===== src/rtl/msg_arbiter.sv =====
// Two-requester round-robin message arbiter for the matching engine.
// Stamps a 24-bit sequence header and presents each message for HOLD_CYCLES.
module msg_arbiter #(
  parameter int MSG_W       = 168,
  parameter int HOLD_CYCLES = 5
) (
  input  logic             clk,
  input  logic             reset,
  input  logic             req0_valid,
  input  logic [MSG_W-1:0] req0_msg,
  output logic             req0_ready,
  input  logic             req1_valid,
  input  logic [MSG_W-1:0] req1_msg,
  output logic             req1_ready,
  output logic [MSG_W-1:0] msg,
  output logic             signal,
  output logic             busy,
  output logic             grant_id,
  output logic [23:0]      seq_num
);

  localparam int HDR_LO = MSG_W - 24;

  localparam logic [1:0] S_IDLE  = 2'd0;
  localparam logic [1:0] S_ISSUE = 2'd1;
  localparam logic [1:0] S_HOLD  = 2'd2;

  localparam logic [7:0] HOLD_INIT = 8'(HOLD_CYCLES - 1);

  logic [1:0]       r_state;
  logic [7:0]       r_hold_cnt;
  logic             r_last_grant;
  logic             r_grant_id;
  logic             r_signal;
  logic [23:0]      r_seq_num;
  logic [MSG_W-1:0] r_msg;

  logic              w_any;
  logic              w_grant;
  logic              w_accept;
  logic [23:0]       w_seq_next;
  logic [HDR_LO-1:0] w_sel_low;
  logic              w_unused_hdr;

  assign w_any = req0_valid | req1_valid;

  // On a tie, the requester that did not win last time gets the slot.
  assign w_grant = (req0_valid & req1_valid) ? ~r_last_grant
                                             : req1_valid;

  assign w_accept = (r_state == S_IDLE) & w_any & ~reset;

  assign req0_ready = w_accept & ~w_grant;
  assign req1_ready = w_accept &  w_grant;

  assign w_seq_next = r_seq_num + 24'd1;

  assign w_sel_low = w_grant ? req1_msg[HDR_LO-1:0]
                             : req0_msg[HDR_LO-1:0];

  // Incoming headers are overwritten by the stamp.
  assign w_unused_hdr = ^{req0_msg[MSG_W-1:HDR_LO],
                          req1_msg[MSG_W-1:HDR_LO]};

  always_ff @(posedge clk) begin
    if (reset) begin
      r_state      <= S_IDLE;
      r_hold_cnt   <= 8'd0;
      r_last_grant <= 1'b1;
      r_grant_id   <= 1'b0;
      r_signal     <= 1'b0;
      r_seq_num    <= 24'd0;
      r_msg        <= '1;
    end else begin
      r_signal <= 1'b0;
      case (r_state)
        S_IDLE: begin
          if (w_any) begin
            r_state      <= S_ISSUE;
            r_msg        <= {w_seq_next, w_sel_low};
            r_signal     <= 1'b1;
            r_grant_id   <= w_grant;
            r_last_grant <= w_grant;
            r_seq_num    <= w_seq_next;
          end
        end
        S_ISSUE: begin
          if (HOLD_CYCLES > 1) begin
            r_state    <= S_HOLD;
            r_hold_cnt <= HOLD_INIT;
          end else begin
            r_state <= S_IDLE;
            r_msg   <= '1;
          end
        end
        S_HOLD: begin
          if (r_hold_cnt <= 8'd1) begin
            r_state    <= S_IDLE;
            r_hold_cnt <= 8'd0;
            r_msg      <= '1;
          end else begin
            r_hold_cnt <= r_hold_cnt - 8'd1;
          end
        end
        default: begin
          r_state    <= S_IDLE;
          r_hold_cnt <= 8'd0;
          r_msg      <= '1;
        end
      endcase
    end
  end

  assign msg      = r_msg;
  assign signal   = r_signal;
  assign busy     = (r_state != S_IDLE);
  assign grant_id = r_grant_id;
  assign seq_num  = r_seq_num;

endmodule


===== config.mk =====
export PLATFORM = ihp-sg13g2
export DESIGN_NAME = msg_arbiter
export DESIGN_NICKNAME = d
export VERILOG_FILES = /design/src/rtl/msg_arbiter.sv
export SDC_FILE = /design/constraint.sdc
export NUM_CORES = 1
export LEC_CHECK = 0
export BUFFER_PORTS_ARGS = -buffer_cell sg13g2_buf_2
export CORE_UTILIZATION = 40
export CTS_CLUSTER_DIAMETER = 200
export DETAILED_ROUTE_END_ITERATION = 6
export HOLD_SLACK_MARGIN = 0.05
export PLACE_DENSITY = 0.71
export SLEW_MARGIN = 20
export SYNTH_ARGS = -nofsm -noshare
export SYNTH_HDL_FRONTEND = slang
export SYNTH_SLANG_ARGS = --single-unit

===== constraint.sdc =====
create_clock -name clk -period 1.7 [get_ports clk]
set_input_delay 0.34 -clock clk [delete_from_list [all_inputs] [get_ports clk]]
set_output_delay 0.34 -clock clk [all_outputs]
set_load 0.01 [all_outputs]

### Yosys cells after proc, flatten, opt, wreduce, memory -nomap -nowiden

Index checks and enable logic that the tools add are counted.
Widths: inputs -> output; s select.

| word-level totals | value |
|---|---|
| output and inout bits | 197 |
| input port bits | 340 |
| bits in registers | 205 |
| word-level logic and storage cells | 42 |

| operators by class | value |
|---|---|
| bitwise gates (word level) | 11 |
| magnitude comparators | 1 |
| multiplexer cells | 11 |
| add/sub/neg operators | 2 |
| equality and inequality tests | 4 |
| reduce and logical (&&, ||, !) cells | 6 |

Operators with widths:

| cell | count |
|---|---|
| $pmux 168 s3 | 1 |
| $mux 168 | 2 |
| $mux 144 | 1 |
| $add 24x1->24 const B | 1 |
| $pmux 8 s3 | 1 |
| $le 8x1->1 const B | 1 |
| $mux 8 | 1 |
| $sub 8x1->8 const B | 1 |
| $pmux 2 s3 | 1 |
| $and 1x1->1 | 5 |
| $not 1->1 | 5 |
| $mux 2 | 2 |
| $ne 2x2->1 const B | 2 |
| $reduce_and 2->1 | 2 |
| $reduce_and 3->1 | 1 |
| $eq 2x1->1 const B | 1 |
| $eq 2x2->1 const B | 1 |
| $logic_not 2->1 | 1 |
| $mux 1 | 2 |
| $reduce_bool 2->1 | 1 |
| $reduce_or 2->1 | 1 |
| $or 1x1->1 | 1 |

### Logic depth before layout (Yosys ltp)

| depth | value |
|---|---|
| word-level depth | 5 |
| gate-level depth with buffers | 9 |
| mapped depth without buffers | 6 |

### Least setup slack after synthesis

OpenSTA, ideal clock, no wires.

| timing | value |
|---|---|
| kind | input to output |
| start point | input port req1_valid |
| end point | output port req1_ready |
| buffers on the path | 3 |
| arrival time | 931 ps |
| path slack | 429 ps |
| required time | 1,360 ps |
| cell stages on the path | 6 |
| cell sequence | inv_1 a21oi_1 buf_1 buf_1 buf_1 and2_1 |

| between the ends | value |
|---|---|
| longest elaborated chain between the ends | 4 |
| elaborated cells between the ends (all ways) | 6 |
| those cells by class | mux (1); bitwise (5) |

RTL lines:

| what | line | source |
|---|---|---|
| start, declared | 12 | `input logic req1_valid,` |
| $or 1x1->1 | 45 | `assign w_any = req0_valid \| req1_valid;` |
| $and 1x1->1 (2 in series) | 51 | `assign w_accept = (r_state == S_IDLE) & w_any & ~reset;` |
| $and 1x1->1 (*) | 54 | `assign req1_ready = w_accept & w_grant;` |
| end, declared | 14 | `output logic req1_ready,` |

Every way passes the cells marked *; elsewhere a longest branch is shown, timed or not.

### Worst setup path after layout

| timing | value |
|---|---|
| start point | register r_state[1] |
| end point | output port req0_ready |

| between the ends | value |
|---|---|
| longest elaborated chain between the ends | 4 |

RTL lines:

| what | line | source |
|---|---|---|
| start, declared | 30 | `logic [1:0] r_state;` |
| start signal, assigned | 67 | `r_state <= S_IDLE;` |
| start signal, assigned | 79 | `r_state <= S_ISSUE;` |
| start signal, assigned | 89 | `r_state <= S_HOLD;` |
| $logic_not 2->1 | 51 |  |
| $and 1x1->1 (2 in series) | 51 |  |
| $and 1x1->1 | 53 | `assign req0_ready = w_accept & ~w_grant;` |
| end, declared | 11 | `output logic req0_ready,` |

No other way between the ends.

==> flow_summary.ini <==
[timing]
fmax_mhz = 651
drv_fanout = 0
rsz0062_at_grt = false
min_period_over_period_pct = 90.4
tns_ps = 0
maxSlewViolCount = 0
period_needed_ps = 1540
skew_ps = 6.79
hold_viol = 0
setup_viol = 0
slew_headroom_pct = 85.5
holdWs_ps = 206
setup_slack_ps = 163
worstMarginPinSlew_ps = 364

[power]
leakage_nw = 1370
combPwrFrac_pct = 13.4
p_per_area_nw_per_um2 = 481
sequentialPowerShare_pct = 54.4
clockPowerShare_pct = 32.2
ir_drop_v = 0.00826
p_int_mw = 10.1
sw_frac_of_total_pct = 19.8
p_switching_mw = 2.48

[synthesis]
post-synth-top-count-cell = dfrbpq_1
synth_area_leader_cell = dfrbpq_1
synth-seq-area-share_pct = 54.4
yosys.area.top_type_share_pct = 54.4
yosys_warnings = 1
ys_seq_elements = 205
syn_area_per_cell_um2 = 16.3
synth_cell_types = 31
syn_area_um2 = 18500
synth.top_cells.by_count = dfrbpq_1 (205), inv_1 (176), a22oi_1 (169)
synthCells = 1135
synth.area.top_cells = dfrbpq_1 (54%), a22oi_1 (9.9%), o21ai_1 (7.6%)
synthFlopType = dfrbpq_1

[hold_path]
holdPathEnd = r_hold_cnt[2]$_SDFFE_PP0N_
hp-start = reset
min_path_cells = 2
min_path_type = input port to flop

[worst_setup_path]
reg2reg_depth = 6
rrSetupSlack_ps = 180
path_cells = nor2_2, nand2b_1, buf_1, nor3_1, buf_2
slowest_stage = dfrbpq_1
required_ps = 1360
r2r_start = seq_num[1]$_SDFFE_PP0P_
critical-path-max-stage-delay_ps = 220
worstPathArrival_ps = 1200
critPathCaptureType = output pin
critPathLaunchType = flop
r2r_end = msg[159]$_SDFFE_PP1P_
crit_type = flop to output pin
critPathMaxFanout = 7

[cts]
cts_tree = done
postCtsSetupBuffers = 0
cts.path.max_buffers = 3
clk_latency_ps = 300
clkSlewWorstSetupHoldPaths_ps = 30
cts-root-buf = buf_8
hold_buffers = 0
cts.sink_count = 205
htree_num_levels = 2
cts_buffers = 31

[floorplanning]
rows = 56
taps = 0
dieArea_um2 = 62500
fp.dieW_um = 250
ios = 537
core_um2 = 45400
die_y_um = 250
start_util_pct = 40.7

[global_routing]
grtUsageTotal_pct = 10.6
grt_pass1_wl_mm = 75.0
grt_max_degree = 9
antenna_found_initial = 0
grt_pass1_vias = 10236
grt_overflow_total = 0

[detailed_routing]
vias = 10084
viasPerCell = 5.31
drt_first_pass_iters = 5
dr_wl_metal3_mm = 23.1
drc_errors = 0
drtAntennaViolNets = 0
drtIter0Drc = 589
wl_metal4_mm = 1.81
wl_per_cell_um = 27.8
wl_mm = 52.7
wl_metal2_mm = 27.8

[cells_and_area]
fin_cells = 1900
fill_cells = 2525
area_growth_pct = 41.3
nets = 2239
antenna_cells = 0
drive_gt1_share_pct = 30.1

[placed_design]
place.gp.congestion = 0.618
pre_cts_slack_ps = 66.5
dp_cells = 1866
hpwl_mm = 44.6
port_buffers = 488

[run]
drv_cap = 0

[outcome]
outcome = finished clean
[cells by family (layout without fill, tap and decap cells)]
family / after synthesis / count (layout) / synth area share (%)
compound gates: 339 / 339 / 18.4
mux: 1 / 1 / 0.0982
simple gates: 271 / 271 / 13.5
xor+xnor: 41 / 41 / 3.22
other cells: 1 / 205 / 0.0393
flops: 205 / 205 / 54.4
buf+inv: 277 / 838 / 10.4
[worst max-delay path, delay by kind of cell (launching register included)]
kind | cells | cell delay (ps)
and+or+nand+nor | 3 | 400
DFF | 1 | 220
buffers and inverters | 2 | 270
[power by group through the flow]
| stage | combinational (mW) | clock [mW] | sequential (mW) |
|---|---|---|---|
| after CTS | 1.69 | 4.08 | 6.82 |
| after floorplan | 0.731 | 0 | 6.92 |
| final | 1.69 | 4.04 | 6.82 |
| after global routing | 1.85 | 4.24 | 6.85 |
| after detailed placement | 1.68 | 0 | 6.87 |
| after global placement | 1.65 | 0 | 6.85 |
[cell type report]
class	count	area, um2	area share, %
flip-flops and latches	205	10000	38.5
multi-input cells	652	6510	24.9
repair buffers	627	5690	21.8
tie cells	205	1490	5.70
clock buffers	34	1410	5.41
inverters	177	965	3.70
[metrics by stage]
| step | total power, mW | util [%] | area [um2] |
|---|---|---|---|
| 2_1_floorplan | 7.65 | - | 20000 |
| 3_3_place_gp | 8.50 | 54.4 | 24700 |
| 3_5_place_dp | 8.55 | 54.4 | 24700 |
| 4_1_cts | 12.6 | 57.5 | 26100 |
| 5_1_grt | 12.9 | 57.5 | 26100 |
| 6_report | 12.5 | 57.5 | 26100 |
[how the worst max path moves through the flow]
stage | start | to | cells after the start
finish | r_state[1]$_SDFFE_PP0P_ | req0_ready | 5
CTS | r_state[1]$_SDFFE_PP0P_ | req0_ready | 5
detailed placement | req0_valid | msg[119]$_SDFFE_PP1P_ | 9
global route | seq_num[1]$_SDFFE_PP0P_ | msg[159]$_SDFFE_PP1P_ | 6
global placement | reset | msg[111]$_SDFFE_PP1P_ | 7
floorplan | req1_valid | req1_ready | 6
[layout by cell type, fill, tap and decap left out, types with 9 or more instances in the layout]
master	count
nand2_1	16
a22oi_1	169
xnor2_1	31
buf_16	28
dfrbpq_1	205
buf_1	100
xor2_1	10
tiehi	205
nor2_1	39
o21ai_1	154
nand2b_1	147
buf_2	514
nand3_1	12
buf_8	18
nor3_1	16
nor4_1	9
inv_1	176
[flip-flops by register name (all words and copies together), names as in the netlist]
name	cells
grant_id	1
msg	168
r_hold_cnt	8
r_last_grant	1
r_state	2
seq_num	24
signal	1
[routing by layer]
layer	global-route usage, %	up-vias	part of all wire, %
Metal1	-	5280	-
Metal5	0	-	0
Metal4	0.556	0	3.4
Metal3	16.4	187	44
Metal2	26.3	4617	53
[what timing repair did]
| item | in CTS | in global routing |
|---|---|---|
| gates resized for setup | 0 | 1 |
| setup endpoints to repair | 0 | 4 |
| hold endpoints to repair | 0 | 0 |
Note: power is estimated with default switching activity, not from simulation.
